The PDK used here is ASAP7 with modified .lib files: the timing, capacitance and power values were changed, while the .lef, .gds and wire RC files are unchanged. All results below are for the modified .lib, and differ from what the original PDK gives.

===== config.mk =====
export PLATFORM = asap7
export DESIGN_NAME = alu_stage
export DESIGN_NICKNAME = d
export VERILOG_FILES = /design/src/rtl/alu_stage.sv
export SDC_FILE = /design/constraint.sdc
export NUM_CORES = 1
export LEC_CHECK = 0
export BC_NLDM_LIB_FILES = /design/modified/asap7sc7p5t_AO_RVT_FF_nldm_211120.lib /design/modified/asap7sc7p5t_INVBUF_RVT_FF_nldm_220122.lib /design/modified/asap7sc7p5t_OA_RVT_FF_nldm_211120.lib /design/modified/asap7sc7p5t_SIMPLE_RVT_FF_nldm_211120.lib /design/modified/asap7sc7p5t_SEQ_RVT_FF_nldm_220123.lib
export BUFFER_PORTS_ARGS = -buffer_cell BUFx2_ASAP7_75t_R
export CAP_MARGIN = 25
export CELL_PAD_IN_SITES_DETAIL_PLACEMENT = 0
export CELL_PAD_IN_SITES_GLOBAL_PLACEMENT = 1
export CORE_ASPECT_RATIO = 0.6
export CORE_UTILIZATION = 40
export CORNER = BC
export CTS_CLUSTER_DIAMETER = 10
export CTS_CLUSTER_SIZE = 30
export DETAILED_ROUTE_END_ITERATION = 8
export GPL_TIMING_DRIVEN = 0
export PLACE_DENSITY_LB_ADDON = 0.1
export SLEW_MARGIN = 0
export SYNTH_ARGS = -nofsm -noshare
export SYNTH_HDL_FRONTEND = slang
export SYNTH_SLANG_ARGS = --single-unit

===== constraint.sdc =====
# times in ps, capacitances in fF
create_clock -name clk -period 630 [get_ports clk]
set_input_delay 126 -clock clk [delete_from_list [all_inputs] [get_ports clk]]
set_output_delay 126 -clock clk [all_outputs]
set_load 2 [all_outputs]

===== src/rtl/alu_stage.sv =====
// Execute stage: req/ack capture from decode, single-cycle ALU ops plus an optional
// iterative shift-add multiply (enabled by defining ALU_MUL_EN), req/ack writeback.
module alu_stage #(
    parameter int WIDTH  = 16,
    parameter int ADDR_W = 4
) (
    input  logic              clk,
    input  logic              rst,
    input  logic              in_req,
    output logic              in_ack,
    input  logic [3:0]        opcode,
    input  logic [ADDR_W-1:0] rd,
    input  logic [WIDTH-1:0]  op_a,
    input  logic [WIDTH-1:0]  op_b,
    output logic              wb_req,
    input  logic              wb_ack,
    output logic [ADDR_W-1:0] wb_rd,
    output logic [WIDTH-1:0]  wb_result,
    output logic              flag_z,
    output logic              flag_n,
    output logic              flag_c,
    output logic              flag_v,
    output logic              illegal_op,
    output logic              busy
);

`ifdef ALU_MUL_EN
    localparam int CNT_W = $clog2(WIDTH);
    typedef enum logic [1:0] {IDLE = 2'd0, EXEC = 2'd1, MUL_ITER = 2'd2, WB_WAIT = 2'd3} state_t;
`else
    typedef enum logic [1:0] {IDLE = 2'd0, EXEC = 2'd1, WB_WAIT = 2'd3} state_t;
`endif

    state_t             state_r, state_s;
    logic [3:0]         opcode_r, opcode_s;
    logic [ADDR_W-1:0]  rd_r, rd_s, wb_rd_s;
    logic [WIDTH-1:0]   a_r, a_s, b_r, b_s, wb_result_s, res_s;
    logic [WIDTH:0]     sum_s, diff_s;
    logic [3:0]         sh_s;
    logic               in_ack_s, wb_req_s, illegal_s, z_s, n_s, c_s, v_s;
    logic               legal_s, is_cmp_s, upd_cv_s, cout_s, ovf_s;
`ifdef ALU_MUL_EN
    logic               is_mul_s;
    logic [WIDTH-1:0]   acc_r, acc_s, acc_add_s;
    logic [CNT_W-1:0]   cnt_r, cnt_s;
`endif

    assign sh_s   = b_r[3:0];
    assign sum_s  = {1'b0, a_r} + {1'b0, b_r};
    // The extra top bit of the widened difference is the unsigned borrow.
    assign diff_s = {1'b0, a_r} - {1'b0, b_r};
    assign busy   = (state_r != IDLE);

    // Operation decode and result/flag candidates for the latched operands.
    always_comb begin
        res_s    = '0;
        legal_s  = 1'b1;
        is_cmp_s = 1'b0;
        upd_cv_s = 1'b0;
        cout_s   = 1'b0;
        ovf_s    = 1'b0;
`ifdef ALU_MUL_EN
        is_mul_s = 1'b0;
`endif
        case (opcode_r)
            4'h0: begin
                res_s    = sum_s[WIDTH-1:0];
                upd_cv_s = 1'b1;
                cout_s   = sum_s[WIDTH];
                ovf_s    = (a_r[WIDTH-1] == b_r[WIDTH-1]) && (sum_s[WIDTH-1] != a_r[WIDTH-1]);
            end
            4'h1, 4'hA: begin
                res_s    = diff_s[WIDTH-1:0];
                upd_cv_s = 1'b1;
                cout_s   = diff_s[WIDTH];
                ovf_s    = (a_r[WIDTH-1] != b_r[WIDTH-1]) && (diff_s[WIDTH-1] != a_r[WIDTH-1]);
                is_cmp_s = (opcode_r == 4'hA);
            end
            4'h2: res_s = a_r & b_r;
            4'h3: res_s = a_r | b_r;
            4'h4: res_s = a_r ^ b_r;
            4'h5: res_s = ~a_r;
            4'h6: res_s = a_r << sh_s;
            4'h7: res_s = a_r >> sh_s;
            4'h8: res_s = $signed(a_r) >>> sh_s;
`ifdef ALU_MUL_EN
            4'h9: is_mul_s = 1'b1;
`endif
            4'hB: res_s = b_r;
            default: legal_s = 1'b0;
        endcase
    end

    // Next-state and next-output logic for the handshake FSM.
    always_comb begin
        state_s     = state_r;
        in_ack_s    = 1'b0;
        illegal_s   = 1'b0;
        wb_req_s    = wb_req;
        wb_rd_s     = wb_rd;
        wb_result_s = wb_result;
        z_s         = flag_z;
        n_s         = flag_n;
        c_s         = flag_c;
        v_s         = flag_v;
        opcode_s    = opcode_r;
        rd_s        = rd_r;
        a_s         = a_r;
        b_s         = b_r;
`ifdef ALU_MUL_EN
        acc_s       = acc_r;
        cnt_s       = cnt_r;
        acc_add_s   = acc_r + (b_r[0] ? a_r : {WIDTH{1'b0}});
`endif
        case (state_r)
            IDLE: begin
                if (in_req) begin
                    opcode_s = opcode;
                    rd_s     = rd;
                    a_s      = op_a;
                    b_s      = op_b;
                    in_ack_s = 1'b1;
                    state_s  = EXEC;
                end else begin
                    state_s  = IDLE;
                end
            end
            EXEC: begin
                if (!legal_s) begin
                    illegal_s = 1'b1;
                    state_s   = IDLE;
`ifdef ALU_MUL_EN
                end else if (is_mul_s) begin
                    acc_s   = '0;
                    cnt_s   = '0;
                    state_s = MUL_ITER;
`endif
                end else begin
                    z_s = (res_s == {WIDTH{1'b0}});
                    n_s = res_s[WIDTH-1];
                    if (upd_cv_s) begin
                        c_s = cout_s;
                        v_s = ovf_s;
                    end else begin
                        c_s = flag_c;
                        v_s = flag_v;
                    end
                    if (is_cmp_s) begin
                        state_s = IDLE;
                    end else begin
                        wb_req_s    = 1'b1;
                        wb_rd_s     = rd_r;
                        wb_result_s = res_s;
                        state_s     = WB_WAIT;
                    end
                end
            end
`ifdef ALU_MUL_EN
            MUL_ITER: begin
                // Multiplicand shifts left, multiplier shifts right; one bit per cycle.
                acc_s = acc_add_s;
                a_s   = a_r << 1;
                b_s   = b_r >> 1;
                cnt_s = cnt_r + CNT_W'(1);
                if (cnt_r == CNT_W'(WIDTH - 1)) begin
                    wb_req_s    = 1'b1;
                    wb_rd_s     = rd_r;
                    wb_result_s = acc_add_s;
                    z_s         = (acc_add_s == {WIDTH{1'b0}});
                    n_s         = acc_add_s[WIDTH-1];
                    state_s     = WB_WAIT;
                end else begin
                    state_s     = MUL_ITER;
                end
            end
`endif
            WB_WAIT: begin
                if (wb_ack) begin
                    wb_req_s = 1'b0;
                    state_s  = IDLE;
                end else begin
                    state_s  = WB_WAIT;
                end
            end
            default: state_s = IDLE;
        endcase
    end

    // State, operand and output registers; reset drops any in-flight op at once.
    always_ff @(posedge clk or posedge rst) begin
        if (rst) begin
            state_r    <= IDLE;
            opcode_r   <= 4'h0;
            rd_r       <= '0;
            a_r        <= '0;
            b_r        <= '0;
            in_ack     <= 1'b0;
            wb_req     <= 1'b0;
            wb_rd      <= '0;
            wb_result  <= '0;
            flag_z     <= 1'b0;
            flag_n     <= 1'b0;
            flag_c     <= 1'b0;
            flag_v     <= 1'b0;
            illegal_op <= 1'b0;
`ifdef ALU_MUL_EN
            acc_r      <= '0;
            cnt_r      <= '0;
`endif
        end else begin
            state_r    <= state_s;
            opcode_r   <= opcode_s;
            rd_r       <= rd_s;
            a_r        <= a_s;
            b_r        <= b_s;
            in_ack     <= in_ack_s;
            wb_req     <= wb_req_s;
            wb_rd      <= wb_rd_s;
            wb_result  <= wb_result_s;
            flag_z     <= z_s;
            flag_n     <= n_s;
            flag_c     <= c_s;
            flag_v     <= v_s;
            illegal_op <= illegal_s;
`ifdef ALU_MUL_EN
            acc_r      <= acc_s;
            cnt_r      <= cnt_s;
`endif
        end
    end

endmodule


===== asap7_excerpts/config.mk =====
# Excerpt of asap7/config.mk
# A value set with ?= is a default, which the design's own settings replace.
export DONT_USE_CELLS          = *x1p*_ASAP7* *xp*_ASAP7*
export DONT_USE_CELLS          += SDF* ICG*
export IO_PLACER_H             ?= M4
export IO_PLACER_V             ?= M5
export MIN_ROUTING_LAYER       ?= M2
export MIN_CLK_ROUTING_LAYER   ?= M4
export MAX_ROUTING_LAYER       ?= M7

===== asap7_excerpts/tech.lef =====
# Excerpt of asap7/lef/asap7_tech_1x_201209.lef
LAYER M1
  TYPE ROUTING ;
  DIRECTION VERTICAL ;
  PITCH 0.036 ;
  WIDTH 0.018 ;
END M1
LAYER M2
  TYPE ROUTING ;
  DIRECTION HORIZONTAL ;
  WIDTH 0.018 ;
  PITCH 0.045 0.036 ;
END M2
LAYER M3
  TYPE ROUTING ;
  DIRECTION VERTICAL ;
  PITCH 0.036 ;
  WIDTH 0.018 ;
END M3
LAYER M4
  TYPE ROUTING ;
  DIRECTION HORIZONTAL ;
  PITCH 0.048 ;
  WIDTH 0.024 ;
END M4
LAYER M5
  TYPE ROUTING ;
  DIRECTION VERTICAL ;
  PITCH 0.048 ;
  WIDTH 0.024 ;
END M5
LAYER M6
  TYPE ROUTING ;
  DIRECTION HORIZONTAL ;
  PITCH 0.064 ;
  WIDTH 0.032 ;
END M6
LAYER M7
  TYPE ROUTING ;
  DIRECTION VERTICAL ;
  PITCH 0.064 ;
  WIDTH 0.032 ;
  TYPE ROUTING ;
  DIRECTION VERTICAL ;
END M7
# Excerpt of asap7/lef/asap7sc7p5t_28_R_1x_220121a.lef
SITE asap7sc7p5t
  CLASS CORE ;
  SIZE 0.054 BY 0.270 ;
END asap7sc7p5t

===== asap7_excerpts/setRC.tcl =====
# Excerpt of asap7/setRC.tcl
# Resistance in kohm and capacitance in fF, per um of wire. Final timing uses extracted values instead.
set_layer_rc -layer M2 -resistance 4.62311E-02 -capacitance 1.84542E-01
set_layer_rc -layer M3 -resistance 3.63251E-02 -capacitance 1.53955E-01
set_layer_rc -layer M4 -resistance 2.03083E-02 -capacitance 1.89434E-01
set_layer_rc -layer M5 -resistance 1.93005E-02 -capacitance 1.71593E-01
set_layer_rc -layer M6 -resistance 1.18619E-02 -capacitance 1.76146E-01
set_layer_rc -layer M7 -resistance 1.25311E-02 -capacitance 1.47030E-01
set_wire_rc -signal -resistance 3.23151E-02 -capacitance 1.73323E-01
set_wire_rc -clock -resistance 5.13971E-02 -capacitance 1.44549E-01

===== asap7_excerpts/modified/cells.lib =====
/* modified .lib (not the original values) */
/* An excerpt, not the whole library; the values are the modified ones that the flow read. Cells:
   for some kinds of gate, the type with the most total area after synthesis (run 1). Some cells of
   the worst setup path after layout (run 1) are included. Delay tables are given for some arcs of
   that path, cut to the rows and columns near its slews and loads. Of an arc's conditions, only
   those that set its delay on the path are kept. Further tables are examples, with their first few
   index points only. Units and nominal conditions, the same in each file, are given once. Other
   cells, attributes and tables are omitted. */
/* /design/modified/asap7sc7p5t_AO_RVT_FF_nldm_211120.lib (modified) */
library (asap7sc7p5t_AO_RVT_FF_nldm_211120) {
  delay_model : table_lookup;
  capacitive_load_unit (1,ff);
  leakage_power_unit : "1pW";
  time_unit : "1ps";
  voltage_unit : "1V";
  nom_voltage : 0.77;
  lu_table_template (delay_template_7x7_x1) {
    variable_1 : input_net_transition;
    variable_2 : total_output_net_capacitance;
  }
  cell (AO21x1_ASAP7_75t_R) {
    area : 0.08748;
    leakage_power () {
      value : 124.663;
    }
    pin (Y) {
      direction : output;
      function : "(A1 * A2) + (B)";
    }
    pin (A1) {
      direction : input;
      capacitance : 0.551807;
    }
    pin (A2) {
      direction : input;
      capacitance : 0.564414;
    }
    pin (B) {
      direction : input;
      capacitance : 0.564672;
    }
  }
  cell (AO32x1_ASAP7_75t_R) {
    area : 0.11664;
    pin (Y) {
      direction : output;
      function : "(A1 * A2 * A3) + (B1 * B2)";
      timing () {
        related_pin : "A2";
        timing_sense : positive_unate;
        timing_type : combinational;
        when : "(A1 * A3 * B1 * !B2)";
        cell_fall (delay_template_7x7_x1) {
          index_1 ("10, 20, 40");
          index_2 ("0.72, 1.44, 2.88");
          values ( \
            "26.104, 29.0836, 34.0728", \
            "28.9059, 31.8769, 36.8311", \
            "33.7574, 36.769, 41.8303" \
          );
        }
      }
    }
    pin (A1) {
      direction : input;
      capacitance : 0.49478;
    }
    pin (A2) {
      direction : input;
      capacitance : 0.418066;
    }
    pin (A3) {
      direction : input;
      capacitance : 0.460529;
    }
    pin (B1) {
      direction : input;
      capacitance : 0.432459;
    }
    pin (B2) {
      direction : input;
      capacitance : 0.394349;
    }
  }
}
/* /design/modified/asap7sc7p5t_INVBUF_RVT_FF_nldm_220122.lib (modified) */
library (asap7sc7p5t_INVBUF_RVT_FF_nldm_211120) {
  lu_table_template (delay_template_7x7_x1) {
    variable_1 : input_net_transition;
    variable_2 : total_output_net_capacitance;
  }
  cell (BUFx2_ASAP7_75t_R) {
    area : 0.0729;
    leakage_power () {
      value : 71.3225;
    }
    pin (Y) {
      direction : output;
      function : "A";
      timing () {
        related_pin : "A";
        timing_sense : positive_unate;
        timing_type : combinational;
        cell_rise (delay_template_7x7_x1) {
          index_1 ("5, 10, 20");
          index_2 ("1.44, 2.88");
          values ( \
            "21.4311, 25.2935", \
            "24.0062, 27.8588", \
            "28.5699, 32.3983" \
          );
        }
      }
    }
    pin (A) {
      direction : input;
      capacitance : 0.652057;
    }
  }
  cell (INVx1_ASAP7_75t_R) {
    area : 0.04374;
    leakage_power () {
      value : 40.1179;
    }
    pin (Y) {
      direction : output;
      function : "!A";
      timing () {
        related_pin : "A";
        timing_sense : negative_unate;
        timing_type : combinational;
        cell_rise (delay_template_7x7_x1) {
          index_1 ("40, 80");
          index_2 ("0.72, 1.44, 2.88");
          values ( \
            "14.4782, 19.2327, 26.8009", \
            "19.4599, 25.9877, 36.0763" \
          );
        }
      }
    }
    pin (A) {
      direction : input;
      capacitance : 0.861482;
    }
  }
}
/* /design/modified/asap7sc7p5t_OA_RVT_FF_nldm_211120.lib (modified) */
library (asap7sc7p5t_OA_RVT_FF_nldm_211120) {
  lu_table_template (delay_template_7x7_x1) {
    variable_1 : input_net_transition;
    variable_2 : total_output_net_capacitance;
  }
  power_lut_template (power_template_7x7_x1) {
    variable_1 : input_transition_time;
    variable_2 : total_output_net_capacitance;
  }
  cell (OA21x2_ASAP7_75t_R) {
    area : 0.10206;
    leakage_power () {
      value : 105.37;
    }
    pin (Y) {
      direction : output;
      function : "(A1 * B) + (A2 * B)";
      timing () {
        related_pin : "B";
        timing_sense : positive_unate;
        timing_type : combinational;
        when : "(A1 * !A2)";
        cell_rise (delay_template_7x7_x1) {
          index_1 ("10, 20");
          index_2 ("2.88, 5.76");
          values ( \
            "33.0758, 40.4326", \
            "36.0819, 43.4445" \
          );
        }
      }
      internal_power () {
        related_pin : "B";
        when : "(!A1 * A2)";
        rise_power (power_template_7x7_x1) {
          index_1 ("5, 10");
          index_2 ("1.44, 2.88");
          values ( \
            "0.313962, 0.328491", \
            "0.305431, 0.318996" \
          );
        }
      }
    }
    pin (A1) {
      direction : input;
      capacitance : 0.550338;
    }
    pin (A2) {
      direction : input;
      capacitance : 0.577156;
    }
    pin (B) {
      direction : input;
      capacitance : 0.566326;
    }
  }
}
/* /design/modified/asap7sc7p5t_SIMPLE_RVT_FF_nldm_211120.lib (modified) */
library (asap7sc7p5t_SIMPLE_RVT_FF_nldm_250407) {
  lu_table_template (delay_template_7x7) {
    variable_1 : input_net_transition;
    variable_2 : total_output_net_capacitance;
  }
  power_lut_template (power_template_7x7) {
    variable_1 : input_transition_time;
    variable_2 : total_output_net_capacitance;
  }
  cell (AND2x2_ASAP7_75t_R) {
    area : 0.08748;
    cell_leakage_power : 77.6811;
    leakage_power () {
      value : 77.6811;
    }
    pin (Y) {
      direction : output;
      function : "(A * B)";
    }
    pin (A) {
      direction : input;
      capacitance : 0.718219;
    }
    pin (B) {
      direction : input;
      capacitance : 0.732804;
    }
  }
  cell (AND5x1_ASAP7_75t_R) {
    area : 0.11664;
    pin (Y) {
      direction : output;
      function : "(A * B * C * D * E)";
      timing () {
        related_pin : "A";
        timing_sense : positive_unate;
        timing_type : combinational;
        cell_rise (delay_template_7x7) {
          index_1 ("10, 20, 40, 80");
          index_2 ("5.76, 11.52");
          values ( \
            "39.4425, 55.205", \
            "41.9379, 57.7157", \
            "46.1653, 61.9937", \
            "51.5886, 67.7218" \
          );
        }
      }
    }
    pin (A) {
      direction : input;
      capacitance : 0.718542;
    }
    pin (B) {
      direction : input;
      capacitance : 0.66172;
    }
    pin (C) {
      direction : input;
      capacitance : 0.659925;
    }
    pin (D) {
      direction : input;
      capacitance : 0.659516;
    }
    pin (E) {
      direction : input;
      capacitance : 0.711714;
    }
  }
  cell (FAx1_ASAP7_75t_R) {
    area : 0.20412;
    pin (CON) {
      direction : output;
      function : "(!A * !B) + (!A * !CI) + (!B * !CI)";
      timing () {
        related_pin : "A";
        timing_sense : negative_unate;
        timing_type : combinational;
        when : "(B * !CI)";
        cell_rise (delay_template_7x7) {
          index_1 ("20, 40");
          index_2 ("1.44, 2.88");
          values ( \
            "31.2051, 42.0307", \
            "37.4304, 48.919" \
          );
        }
      }
    }
    pin (SN) {
      direction : output;
      function : "(A * B * !CI) + (A * !B * CI) + (!A * B * CI) + (!A * !B * !CI)";
    }
    pin (A) {
      direction : input;
      capacitance : 2.47237;
    }
    pin (B) {
      direction : input;
      capacitance : 2.7128;
    }
    pin (CI) {
      direction : input;
      capacitance : 1.99806;
    }
  }
  cell (MAJx2_ASAP7_75t_R) {
    area : 0.13122;
    cell_leakage_power : 112.526;
    leakage_power () {
      value : 112.526;
    }
    pin (Y) {
      direction : output;
      function : "(A * B) + (A * C) + (B * C)";
    }
    pin (A) {
      direction : input;
      capacitance : 0.798708;
    }
    pin (B) {
      direction : input;
      capacitance : 1.51335;
    }
    pin (C) {
      direction : input;
      capacitance : 1.30324;
    }
  }
  cell (NAND2x1_ASAP7_75t_R) {
    area : 0.08748;
    cell_leakage_power : 80.3251;
    leakage_power () {
      value : 80.3251;
    }
    pin (Y) {
      direction : output;
      function : "(!A) + (!B)";
      timing () {
        related_pin : "A";
        timing_sense : negative_unate;
        timing_type : combinational;
        cell_rise (delay_template_7x7) {
          index_1 ("5, 10");
          index_2 ("0.72, 1.44");
          values ( \
            "9.53858, 12.0014", \
            "11.5546, 14.0321" \
          );
        }
      }
      internal_power () {
        related_pin : "B";
        rise_power (power_template_7x7) {
          index_1 ("5, 10, 20");
          index_2 ("0.72, 1.44, 2.88");
          values ( \
            "0.365179, 0.399258, 0.430441", \
            "0.333065, 0.362632, 0.397024", \
            "0.321711, 0.3394, 0.36313" \
          );
        }
      }
    }
    pin (A) {
      direction : input;
      capacitance : 0.906343;
    }
    pin (B) {
      direction : input;
      capacitance : 0.907662;
    }
  }
  cell (NOR2x1_ASAP7_75t_R) {
    area : 0.08748;
    cell_leakage_power : 36.6983;
    leakage_power () {
      value : 36.6983;
    }
    pin (Y) {
      direction : output;
      function : "(!A * !B)";
    }
    pin (A) {
      direction : input;
      capacitance : 1.30733;
    }
    pin (B) {
      direction : input;
      capacitance : 1.32503;
    }
  }
  cell (NOR2x2_ASAP7_75t_R) {
    area : 0.1458;
    pin (Y) {
      direction : output;
      function : "(!A * !B)";
      timing () {
        related_pin : "B";
        timing_sense : negative_unate;
        timing_type : combinational;
        cell_fall (delay_template_7x7) {
          index_1 ("40, 80, 160");
          index_2 ("1.44, 2.88");
          values ( \
            "20.6943, 26.9562", \
            "26.3532, 34.5791", \
            "33.9428, 44.7707" \
          );
        }
      }
    }
    pin (A) {
      direction : input;
      capacitance : 2.52997;
    }
    pin (B) {
      direction : input;
      capacitance : 2.6719;
    }
  }
  cell (OR3x1_ASAP7_75t_R) {
    area : 0.08748;
    cell_leakage_power : 70.6225;
    leakage_power () {
      value : 70.6225;
    }
    pin (Y) {
      direction : output;
      function : "(A) + (B) + (C)";
      timing () {
        related_pin : "A";
        timing_sense : positive_unate;
        timing_type : combinational;
        cell_rise (delay_template_7x7) {
          index_1 ("5, 10");
          index_2 ("0.72, 1.44");
          values ( \
            "14.6787, 17.7372", \
            "16.7465, 19.8088" \
          );
        }
      }
    }
    pin (A) {
      direction : input;
      capacitance : 0.830193;
    }
    pin (B) {
      direction : input;
      capacitance : 0.778747;
    }
    pin (C) {
      direction : input;
      capacitance : 0.82076;
    }
  }
  cell (TIEHIx1_ASAP7_75t_R) {
    area : 0.04374;
    cell_leakage_power : 0.959979;
    leakage_power () {
      value : 0.959979;
    }
    pin (H) {
      direction : output;
      function : "1";
    }
  }
  cell (XNOR2x2_ASAP7_75t_R) {
    area : 0.16038;
    cell_leakage_power : 106.512;
    leakage_power () {
      value : 106.512;
    }
    pin (Y) {
      direction : output;
      function : "(A * B) + (!A * !B)";
      timing () {
        related_pin : "A";
        timing_sense : non_unate;
        timing_type : combinational;
        cell_rise (delay_template_7x7) {
          index_1 ("5, 10");
          index_2 ("1.44, 2.88");
          values ( \
            "24.4677, 27.1432", \
            "25.831, 28.5129" \
          );
        }
      }
    }
    pin (A) {
      direction : input;
      capacitance : 0.909082;
    }
    pin (B) {
      direction : input;
      capacitance : 0.852046;
    }
  }
}
/* /design/modified/asap7sc7p5t_SEQ_RVT_FF_nldm_220123.lib (modified) */
library (asap7sc7p5t_SEQ_RVT_FF_nldm_220123) {
  lu_table_template (delay_template_7x7) {
    variable_1 : input_net_transition;
    variable_2 : total_output_net_capacitance;
  }
  power_lut_template (passive_power_template_7x1) {
    variable_1 : input_transition_time;
  }
  cell (DFFASRHQNx1_ASAP7_75t_R) {
    area : 0.37908;
    leakage_power () {
      value : 242.152;
    }
    pin (QN) {
      direction : output;
      function : "IQN";
      timing () {
        related_pin : "CLK";
        timing_sense : non_unate;
        timing_type : rising_edge;
        cell_rise (delay_template_7x7) {
          index_1 ("10, 20");
          index_2 ("2.88, 5.76");
          values ( \
            "59.3134, 71.3117", \
            "62.671, 74.6729" \
          );
        }
      }
    }
    pin (CLK) {
      direction : input;
      capacitance : 0.432711;
      internal_power () {
        when : "(!D * !RESETN * !SETN * !QN)";
        rise_power (passive_power_template_7x1) {
          index_1 ("5, 10, 20");
          values ( \
            "0.4014, 0.395592, 0.389966" \
          );
        }
      }
    }
    pin (D) {
      direction : input;
      capacitance : 0.536149;
    }
    pin (RESETN) {
      direction : input;
      capacitance : 0.690502;
    }
    pin (SETN) {
      direction : input;
      capacitance : 1.00144;
    }
    ff (IQN,IQNN) {
      clear : "!SETN";
      clocked_on : "CLK";
      next_state : "!D";
      preset : "!RESETN";
    }
  }
}

The following results are with the modified .lib, not the original.
Yosys cells after proc, flatten, opt, wreduce, memory -nomap -nowiden
Cells that the tools add are included.
{ "classes": {"addsub": 2, "n_eq_ne": 19, "shift": 3, "mux": 19, "n_bitwise": 5, "n_reduce_logical": 15} }
{ "ops": {"columns": ["operator", "count"], "rows": [
  ["$pmux W16 S10", 1],
  ["$add A16 B16 Y17", 1],
  ["$sub A16 B16 Y17", 1],
  ["$and A16 B16 Y16", 1],
  ["$eq A4 B3 Y1 const B", 4],
  ["$logic_not A16 Y1", 1],
  ["$not A16 Y16", 1],
  ["$or A16 B16 Y16", 1],
  ["$shl A16 B4 Y16", 1],
  ["$shr A16 B4 Y16", 1],
  ["$sshr A16 B4 Y16", 1],
  ["$xor A16 B16 Y16", 1],
  ["$eq A4 B4 Y1 const B", 3],
  ["$mux W1", 11],
  ["$reduce_or A11 Y1", 1],
  ["$eq A4 B2 Y1 const B", 2],
  ["$mux W2", 3],
  ["$ne A2 B2 Y1 const B", 3],
  ["$pmux W1 S2", 3],
  ["$pmux W2 S3", 1],
  ["$reduce_and A3 Y1", 2],
  ["$eq A4 B1 Y1 const B", 1],
  ["$logic_not A4 Y1", 1],
  ["$reduce_and A2 Y1", 2],
  ["other kinds (11)", 15]
]} }
{ "totals": {"ff_bits": 69, "inputBits": 44, "output_inout_bits": 28, "word_cells": 77} }

Depth between registers and ports, before layout
Gate-level depths: netlist (run 1).
{ "depth": {"ltp_word": 6, "mapped_depth": 19, "ltp_nobuf": 17} }

Worst setup path before layout (run 1)
OpenSTA, ideal clock, no wires.
{ "synth_timing": {"path_type": "reg2reg", "startpoint": "reg b_r[1]", "endpoint": "reg flag_z", "setup_time_ps": 18.7, "arrival_time_ps": 702.5, "required_ps": 611.3, "slack_ps": -91.2, "path_stages_with_launch": 20, "n_path_buf": 2, "period_less_slack_ps": 721.2, "cell_sequence": "DFFASRHQNx1 > INVx1 > BUFx2 > BUFx3 > FAx1 > INVx1 > FAx1 > OAI21x1 > AO221x1 > AO32x1 > AO32x1 > MAJx2 > AOI21x1 > FAx1 > INVx1 > OA222x2 > OA211x2 > OA21x2 > AND5x1 > AO32x1"} }
{ "synth_between": {"elab_chain_len": 3, "elab_cells_between_ends": 10, "classes_between": "2 x add/sub; 3 x shift; 1 x mux; 3 x bitwise; 1 x reduce/logical"} }
{ "synth_rtl": {"columns": ["item", "line", "rtl"], "rows": [
  ["from (decl)", "37", "logic [WIDTH-1:0] a_r, a_s, b_r, b_s, wb_result_s, res_s;"],
  ["from (signal assigned)", "215", "b_r <= b_s;"],
  ["$sub A16 B16 Y17 (tied with other cells)", "51", "assign diff_s = {1'b0, a_r} - {1'b0, b_r};"],
  ["$pmux W16 S10 (*)", "65", "case (opcode_r)"],
  ["$logic_not A16 Y1 (*)", "139", "z_s = (res_s == {WIDTH{1'b0}});"],
  ["to (signal assigned)", "220", "flag_z <= z_s;"],
  ["to (decl)", "19", "output logic flag_z,"]
]} }
Every way passes the cells marked *; elsewhere a longest branch is shown, timed or not.
A chain may end at the register's enable or synchronous reset.

Worst setup path after layout (run 1)
{ "layout_timing": {"startpoint": "reg b_r[0]", "endpoint": "reg flag_z"} }
Same word-level chain as after synthesis.

Use of the excerpt's cells after synthesis (run 1)
{ "synth_cells_by_type": {"columns": ["cell", "count", "area_um2"], "rows": [
  ["DFFASRHQNx1", 69, 26.157],
  ["OA21x2", 98, 10.002],
  ["NAND2x1", 81, 7.086],
  ["AO21x1", 77, 6.736],
  ["OR3x1", 68, 5.949],
  ["BUFx2", 59, 4.301],
  ["AND2x2", 45, 3.937],
  ["INVx1", 82, 3.587],
  ["XNOR2x2", 22, 3.528],
  ["MAJx2", 22, 2.887],
  ["AO32x1", 17, 1.983],
  ["NOR2x1", 17, 1.487],
  ["FAx1", 4, 0.816],
  ["AND5x1", 5, 0.583],
  ["TIEHIx1", 1, 0.044],
  ["other types (34)", 250, 30.924],
  ["all cells", 917, 110.006]
]} }

Cell delays on the worst setup path of the routed design (run 1)
With extracted wires. A load is pins plus wire; the timer also models wire resistance, so a delay can differ from the table's value at that load.
{ "layout_path_start": {"path_type": "reg2reg", "launch_clk_at_ps": 76.3} }
{ "layout_path_arcs": {"columns": ["cell", "pins", "edge_in_out", "input_wire_delay_ps", "input_slew_ps", "output_load_fF", "arc_delay_ps"], "rows": [
  ["DFFASRHQNx1", "CLK -> QN", "rise -> rise", 0.0, 19.4, 4.92, 70.5],
  ["NOR2x2", "B -> Y", "rise -> fall", 1.2, 50.7, 2.07, 25.1],
  ["FAx1", "CI -> CON", "fall -> rise", 0.1, 30.1, 1.76, 38.3],
  ["INVx1", "A -> Y", "rise -> fall", 0.1, 55.1, 2.60, 24.2],
  ["FAx1", "A -> CON", "fall -> rise", 0.2, 31.4, 2.48, 42.8],
  ["OAI21x1", "B -> Y", "rise -> fall", 0.2, 64.4, 1.47, 28.9],
  ["AO221x1", "B2 -> Y", "fall -> fall", 0.1, 35.4, 1.49, 36.8],
  ["AO32x1", "A2 -> Y", "fall -> fall", 0.1, 16.1, 2.17, 33.1],
  ["AO32x1", "A2 -> Y", "fall -> fall", 0.4, 19.5, 2.44, 35.0],
  ["MAJx2", "C -> Y", "fall -> fall", 0.4, 21.3, 1.07, 32.9],
  ["AOI21x1", "A2 -> Y", "fall -> rise", 0.1, 13.1, 4.50, 23.2],
  ["FAx1", "A -> SN", "rise -> fall", 0.7, 45.2, 1.03, 56.7],
  ["INVx1", "A -> Y", "fall -> rise", 0.1, 48.3, 0.99, 17.4],
  ["OA222x2", "B1 -> Y", "rise -> rise", 0.2, 20.8, 0.51, 43.7],
  ["OA211x2", "B -> Y", "rise -> rise", 0.0, 15.2, 0.92, 35.4],
  ["OA21x2", "B -> Y", "rise -> rise", 0.1, 17.2, 3.61, 36.9],
  ["AND5x1", "A -> Y", "rise -> rise", 0.1, 26.0, 0.53, 28.9],
  ["AO32x1", "A3 -> Y", "rise -> rise", 0.0, 11.2, 0.60, 21.4]
]} }
{ "layout_path_end": {"arrival_time_ps": 711.7, "required_ps": 690.1, "slack_ps": -21.7} }

The following results are with the modified .lib, not the original.
==> impl_metrics.toml, run 1 <==
[run_status]
outcome = "finished with violations"
violations = "setup timing"

[synth]
synth-main-ff-cell = "DFFASRHQNx1"
ys_warn_count = 1
synthDistinctLibCells = 49
async_flop_share_pct = 100.0
yosysSeqAreaShare_pct = 23.78
synth_seq_cells = 69
syn_area_per_cell_um2 = 0.1200
synth_cells = 917
synthesis.area_um2 = 110.0

[min_path]
hold_class = "reg2reg"

[finish]
fin_area_um2 = 125.2
regArea_um2 = 26.16
fin_util_pct = 46.26
multiInputGateArea_um2 = 73.80
layout.nets = 1136
drive_gt1_share_pct = 43.82
layout.cells.most_common = "BUFx2"
n_antenna_cell = 0
synthToLayoutAreaGrowth_pct = 13.84
final_cell_mix = "BUFx2 (127), OA21x2 (98), INVx1 (81), NAND2x1 (81), AO21x1 (77)"
n_fill_cell = 1575

[clocking]
clock_sinks = 69
clk_latency_ps = 76
clockBufferDepth = 2
clkTransAtPathRegs_ps = 19
htree_levels = 3
root_buffer = "BUFx8"
cts_tree = "built"
cts_buffers = 9
cts_hold_buf = 0

[worst_setup_path]
cp-end-kind = "flip-flop"
cp_num_buf_inv = 2
path_cells = "NOR2x2 -> FAx1 -> INVx1 -> FAx1 -> OAI21x1 -> AO221x1 -> AO32x1 -> AO32x1 -> MAJx2 -> AOI21x1 -> FAx1 -> INVx1 -> OA222x2 -> OA211x2 -> OA21x2 -> AND5x1 -> AO32x1"
cp-start-kind = "flip-flop"
critPathArrivalTime_ps = 712
required_ps = 690
max_stage_delay_ps = 70
crit_family = "compound AO/OA/AOI/OAI gates"
crit_slowest_cell = "DFFASRHQNx1"
path_class = "reg2reg"
crit_fanout = 3

[routing]
drt_iter0_drc = 251
m2Wirelength_um = 1553
routed_wl_um = 3731
drc = 0
avgRoutedWirePerCell_um = 3.143
wl_m4_um = 687
routed_via_density = 8.591
vias = 10200
firstDrtPassIters = 4
wl_m3_um = 1425
postRouteAntennaNets = 0

[sta]
fin_skew_ps = 4.430
maxSlewViolCount = 0
final-setup-viol-count = 3
relSlewSlack_pct = 56.69
setup_ws_ps = -21.68
period_needed_ps = 651.7
rsz0062_at_grt = "yes"
tightest_slew_ps = 138.6
final-hold-violation-count = 0
post-route-period-util_pct = 103.4
clock.fmax_mhz = 1535

[floorplan]
fp.dieH_um = 14.85
fp.dieArea_um2 = 347.5
die_w_um = 23.41
design.portCount = 72
start_util_pct = 40.64
coreArea_um2 = 270.7
rows = 47

[placement]
post-dp-hpwl_um = 2992
placed_area_um2 = 121.7
numPortBuffers = 71
gp_congestion = 0.6665

[grt]
grt_overflow = 0
grt_max_degree = 38
use_m3_pct = 19.22
first_global_vias = 8442
grtUsagem2_pct = 33.06
grt_pass1_wl_um = 5299
top_usage_layer = "M2"
grtUsagem4_pct = 8.287
grt_util_all_layers_pct = 12.59

[job]
cap_violations = 0
-- stage by stage --
| stage | hold WS (ps) | std cells | setup WS, ps | TNS (ps) |
|---|---|---|---|---|
| after CTS | 49.97 | 1179 | -40.66 | -115.4 |
| after global routing | 52.49 | 1187 | -39.93 | -104.8 |
| after global placement | 48.23 | 1150 | -119.4 | -335.1 |
| after floorplan | 46.36 | 985 | -51.17 | -129.5 |
| final | 49.09 | 1187 | -21.68 | -48.00 |
| after detailed placement | 49.67 | 1151 | -120.4 | -340.7 |
-- sequential cells by signal (all words and copies together), names as in the netlist, 2 cells and up --
signal,count
b_r,16
wb_result,16
a_r,16
wb_rd,4
state_r,2
rd_r,4
opcode_r,4
-- per-layer routing --
metal / part of all wire (%) / vias to the layer above
M1: - / 3556
M2: 42 / 5582
M3: 38 / 959
M4: 18 / 95
M5: 1.7 / 6
M6: 0.054 / 0
M7: 0 / -
-- kinds of logic after synthesis --
logic type               synth area share [%]
other                                 0.03976
buffers and inverters                   9.145
XOR/XNOR                                5.421
adder cells (fa/ha/maj)                 3.366
AND/OR/NAND/NOR                         23.17
flip-flops                              23.78
AO/OA/AOI/OAI                           35.08
-- final cells by class --
class / instances / area share [%]
Multi-Input combinational cell: 685 / 58.94
Tap cell: 94 / 2.189
Buffer: 72 / 4.739
Clock buffer: 10 / 1.316
Clock inverter: 6 / 0.3027
Inverter: 85 / 3.085
Tie cell: 69 / 2.410
Timing Repair Buffer: 97 / 6.136
Sequential cell: 69 / 20.89
-- worst reg2reg max path: stages (launching register included) --
cell and delay [ps]:
DFFASRHQNx1 70, NOR2x2 26, FAx1 38, INVx1 24, FAx1 43, OAI21x1 29, AO221x1 37, AO32x1 33
AO32x1 35, MAJx2 33, AOI21x1 23, FAx1 57, INVx1 17, OA222x2 44, OA211x2 35, OA21x2 37
AND5x1 29, AO32x1 21
-- final timing paths --
kind | to | slack (ps) | start | depth (start not counted)
worst max-delay path | flag_z | -22 | b_r[0] | 17
worst min-delay path | wb_result[0] | 49 | wb_result[0] | 1
worst max register to register | flag_z | -22 | b_r[0] | 17
worst min register to register | wb_result[0] | 49 | wb_result[0] | 1
max in group asynchronous | wb_result[4] | 443 | rst | 3
min in group asynchronous | rd_r[2] | 77 | rst | 2
-- synthesized netlist by cell type (2+ instances only) --
cell         instances  area share (%)
INVx1               82             3.3
AND5x1               5            0.53
BUFx3               13             1.0
DFFASRHQNx1         69              24
MAJx2               22             2.6
AO211x2              2            0.42
AOI21x1             18             1.9
OA211x2             49             5.2
NOR2x1              17             1.4
AND3x1              23             1.8
BUFx2               59             3.9
OR2x2               19             1.5
OAI21x1             12             1.3
AO21x1              77             6.1
OA22x2               5            0.66
XNOR2x2             22             3.2
OA21x2              98             9.1
AOI221x1             5            0.93
AOI211x1             5            0.80
NAND3x1              2            0.29
AO32x1              17             1.8
INVx2                2            0.11
AO21x2               2            0.19
OR3x1               68             5.4
XOR2x2              13             1.9
NAND2x1             81             6.4
XNOR2x1              2            0.32
OAI22x1              6            0.80
OR4x1               10            0.93
AO221x1             21             2.8
FAx1                 4            0.74
AO22x1               4            0.48
AOI22x1              9             1.2
BUFx6f               3            0.40
AND2x2              45             3.6
AND4x1               9            0.83
OA222x2              5            0.80
-- timing repair --
action,4_1_cts,5_1_grt
hold endpoints to repair,0,0
setup endpoints to repair,3,3
gates resized for setup,3,1
setup buffers,15,10
pin swaps,11,9
Power of run 1 is left out: the tool's default activity adds up to more than one toggle a clock period on the data nets, which glitch-free logic cannot reach.
==> run 2, diff against run 1 <==
--- a/config.mk
+++ b/config.mk
@@ -14,4 +14,5 @@
 export CORE_UTILIZATION = 40
 export CORNER = BC
+export CTS_BUF_LIST = BUFx16f_ASAP7_75t_R
 export CTS_CLUSTER_DIAMETER = 10
 export CTS_CLUSTER_SIZE = 30
==> constraint.sdc (replaced) <==
# times in ps, capacitances in fF
create_clock -name clk -period 630 [get_ports clk]
set_input_delay 63 -clock clk [delete_from_list [all_inputs] [get_ports clk]]
set_output_delay 63 -clock clk [all_outputs]
set_load 2 [all_outputs]
The following results are with the modified .lib, not the original.
==> run 2 against run 1 <==
Against the previous run:
- the run still ends with setup timing unresolved
- global-route usage hardly changed
- die area stayed put
- clock skew is 2.1 ps higher
- via count is 0.20% higher
- highest routed layer unchanged
- register-to-register slack hardly changed
- worst setup slack worse by 1.0 ps
- fmax is 0.16% lower
- non-clock buffer count stayed put
- core utilization is 0.47 points higher
- final cell count stayed put
==> impl_metrics.toml, run 2 (synthesis gave the netlist of run 1 again) <==
[run_status]
outcome = "finished with violations"
violations = "setup timing"

[worst_setup_path]
path_class = "reg2reg"
required_ps = 682
crit_slowest_cell = "DFFASRHQNx1"
cp_num_buf_inv = 2
max_stage_delay_ps = 69
crit_family = "compound AO/OA/AOI/OAI gates"
critPathArrivalTime_ps = 705
r2r_cells = 17
cp_num_cells = 17
cp-start-kind = "flip-flop"
cp-end-kind = "flip-flop"
crit_fanout = 3
path_cells = "NOR2x2 -> FAx1 -> INVx1 -> FAx1 -> OAI21x1 -> AO221x1 -> AO32x1 -> AO32x1 -> MAJx2 -> AOI21x1 -> FAx1 -> INVx1 -> OA222x2 -> OA211x2 -> OA21x2 -> AND5x1 -> AO32x1"

[power_and_ir_drop]
power_frac_seq_pct = 13.9
vdd_drop_max_v = 0.006319
pwr-share-comb_pct = 77.7
total_power_mw = 3.089
sw_frac_of_total_pct = 41.05
p_leak_nw = 78.29
internal_power_mw = 1.821
p_switching_mw = 1.268
power.density_nw_per_um2 = 24420
clockPowerShare_pct = 8.4

[sta]
fin_hold_ws_ps = 7.731
final-hold-violation-count = 0
period_needed_ps = 652.7
setup_ws_ps = -22.70
maxSlewViolCount = 0
clock.fmax_mhz = 1532
rsz0062_at_grt = "yes"
relSlewSlack_pct = 57.26
final-setup-viol-count = 3
tightest_slew_ps = 136.8
fin_skew_ps = 6.523
post-route-period-util_pct = 103.6

[clocking]
cts_hold_buf = 0
cts_tree = "built"
htree_levels = 3
clockBufferDepth = 2
clock_sinks = 69
root_buffer = "BUFx16f"
clk_latency_ps = 72
cts_buffers = 9
clkTransAtPathRegs_ps = 15

[placement]
post-place-cells = 1151
placed_area_um2 = 121.7
numPortBuffers = 71
gp_congestion = 0.6665
post-dp-hpwl_um = 2992

[finish]
layout.nets = 1136
drive_gt1_share_pct = 43.73
layout.cells.most_common = "BUFx2"
n_fill_cell = 1572
synthToLayoutAreaGrowth_pct = 15.00
fin_util_pct = 46.74
n_antenna_cell = 0
final_cell_mix = "BUFx2 (126), OA21x2 (98), INVx1 (82)"
fin_cells = 1187
reg.largest.list = "a_r (16), b_r (16), wb_result (16)"
fin_area_um2 = 126.5

[job]
cap_violations = 0

[floorplan]
start_util_pct = 40.64
die_w_um = 23.41
rows = 47
design.portCount = 72
fp.dieH_um = 14.85
fp.dieArea_um2 = 347.5
coreArea_um2 = 270.7

[routing]
routed_wl_um = 3737
avgRoutedWirePerCell_um = 3.148
drc = 0
routed_via_density = 8.608
drt_iter0_drc = 274
vias = 10220
postRouteAntennaNets = 0
firstDrtPassIters = 5

[grt]
grt_util_all_layers_pct = 12.60
grt_overflow = 0
grt_pass1_wl_um = 5296
first_global_vias = 8431
grt_max_degree = 38

[min_path]
min_path_cells = 2
hold_class = "in2reg"
-- run 2: cell types whose count changed in the layout (fill, tap and decap cells not counted) --
cell,before,now
BUFx8,9,0
BUFx16f,1,10
BUFx2,127,126
INVx1,81,82
-- run 2: per-stage QoR --
stage                     setup TNS, ps  setup slack [ps]
after global routing             -111.5            -42.14
after CTS                        -134.2            -46.87
final                            -51.41            -22.70
after detailed placement         -340.7            -120.4
after global placement           -335.1            -119.4
after floorplan                  -129.5            -51.17
-- run 2: area by class of cell --
type,count,area [µm²],share of cell area [%]
multi-input cells,685,73.80,58.34
flip-flops and latches,69,26.16,20.68
repair buffers,97,7.684,6.074
plain buffers,72,5.934,4.691
inverters,85,3.864,3.054
tie cells,69,3.018,2.386
clock buffers,9,2.887,2.282
well taps,94,2.741,2.167
clock inverters,7,0.4228,0.3342
-- run 2: final timing paths --
path	endpoint	startpoint	slack, ps
setup / recovery	flag_z	b_r[0]	-23
hold / removal	wb_req	wb_ack	8
setup reg to reg	flag_z	b_r[0]	-23
hold reg to reg	wb_result[0]	wb_result[0]	49
max in group asynchronous	wb_result[4]	rst	499
min in group asynchronous	rd_r[2]	rst	20
-- run 2: metal layers --
metal | up-vias | global-route usage (%) | part of all wire [%] | wire length [µm]
M7 | - | 0 | 0 | 0
M6 | 0 | 0 | 0.027 | 1
M5 | 2 | 2.026 | 1.6 | 61
M4 | 73 | 8.287 | 19 | 700
M3 | 986 | 19.19 | 38 | 1434
M2 | 5601 | 33.03 | 41 | 1539
M1 | 3556 | - | - | -
-- run 2: timing repair --
item                                    4_1_cts  5_1_grt
setup buffers                                15       10
endpoints found under the setup margin        3        3
gates resized for setup                       3        1
pin swaps                                    11        9
endpoints found under the hold margin         0        0
-- run 2: power groups by stage --
| stage | Sequential (mW) | Clock, mW | Combinational, mW |
|---|---|---|---|
| floorplan | 0.426 | 0 | 1.98 |
| global placement | 0.442 | 0 | 2.32 |
| detailed placement | 0.441 | 0 | 2.31 |
| CTS | 0.428 | 0.262 | 2.36 |
| global route | 0.435 | 0.268 | 2.46 |
| finish | 0.430 | 0.259 | 2.40 |
Note: power is estimated with default switching activity, not from simulation.
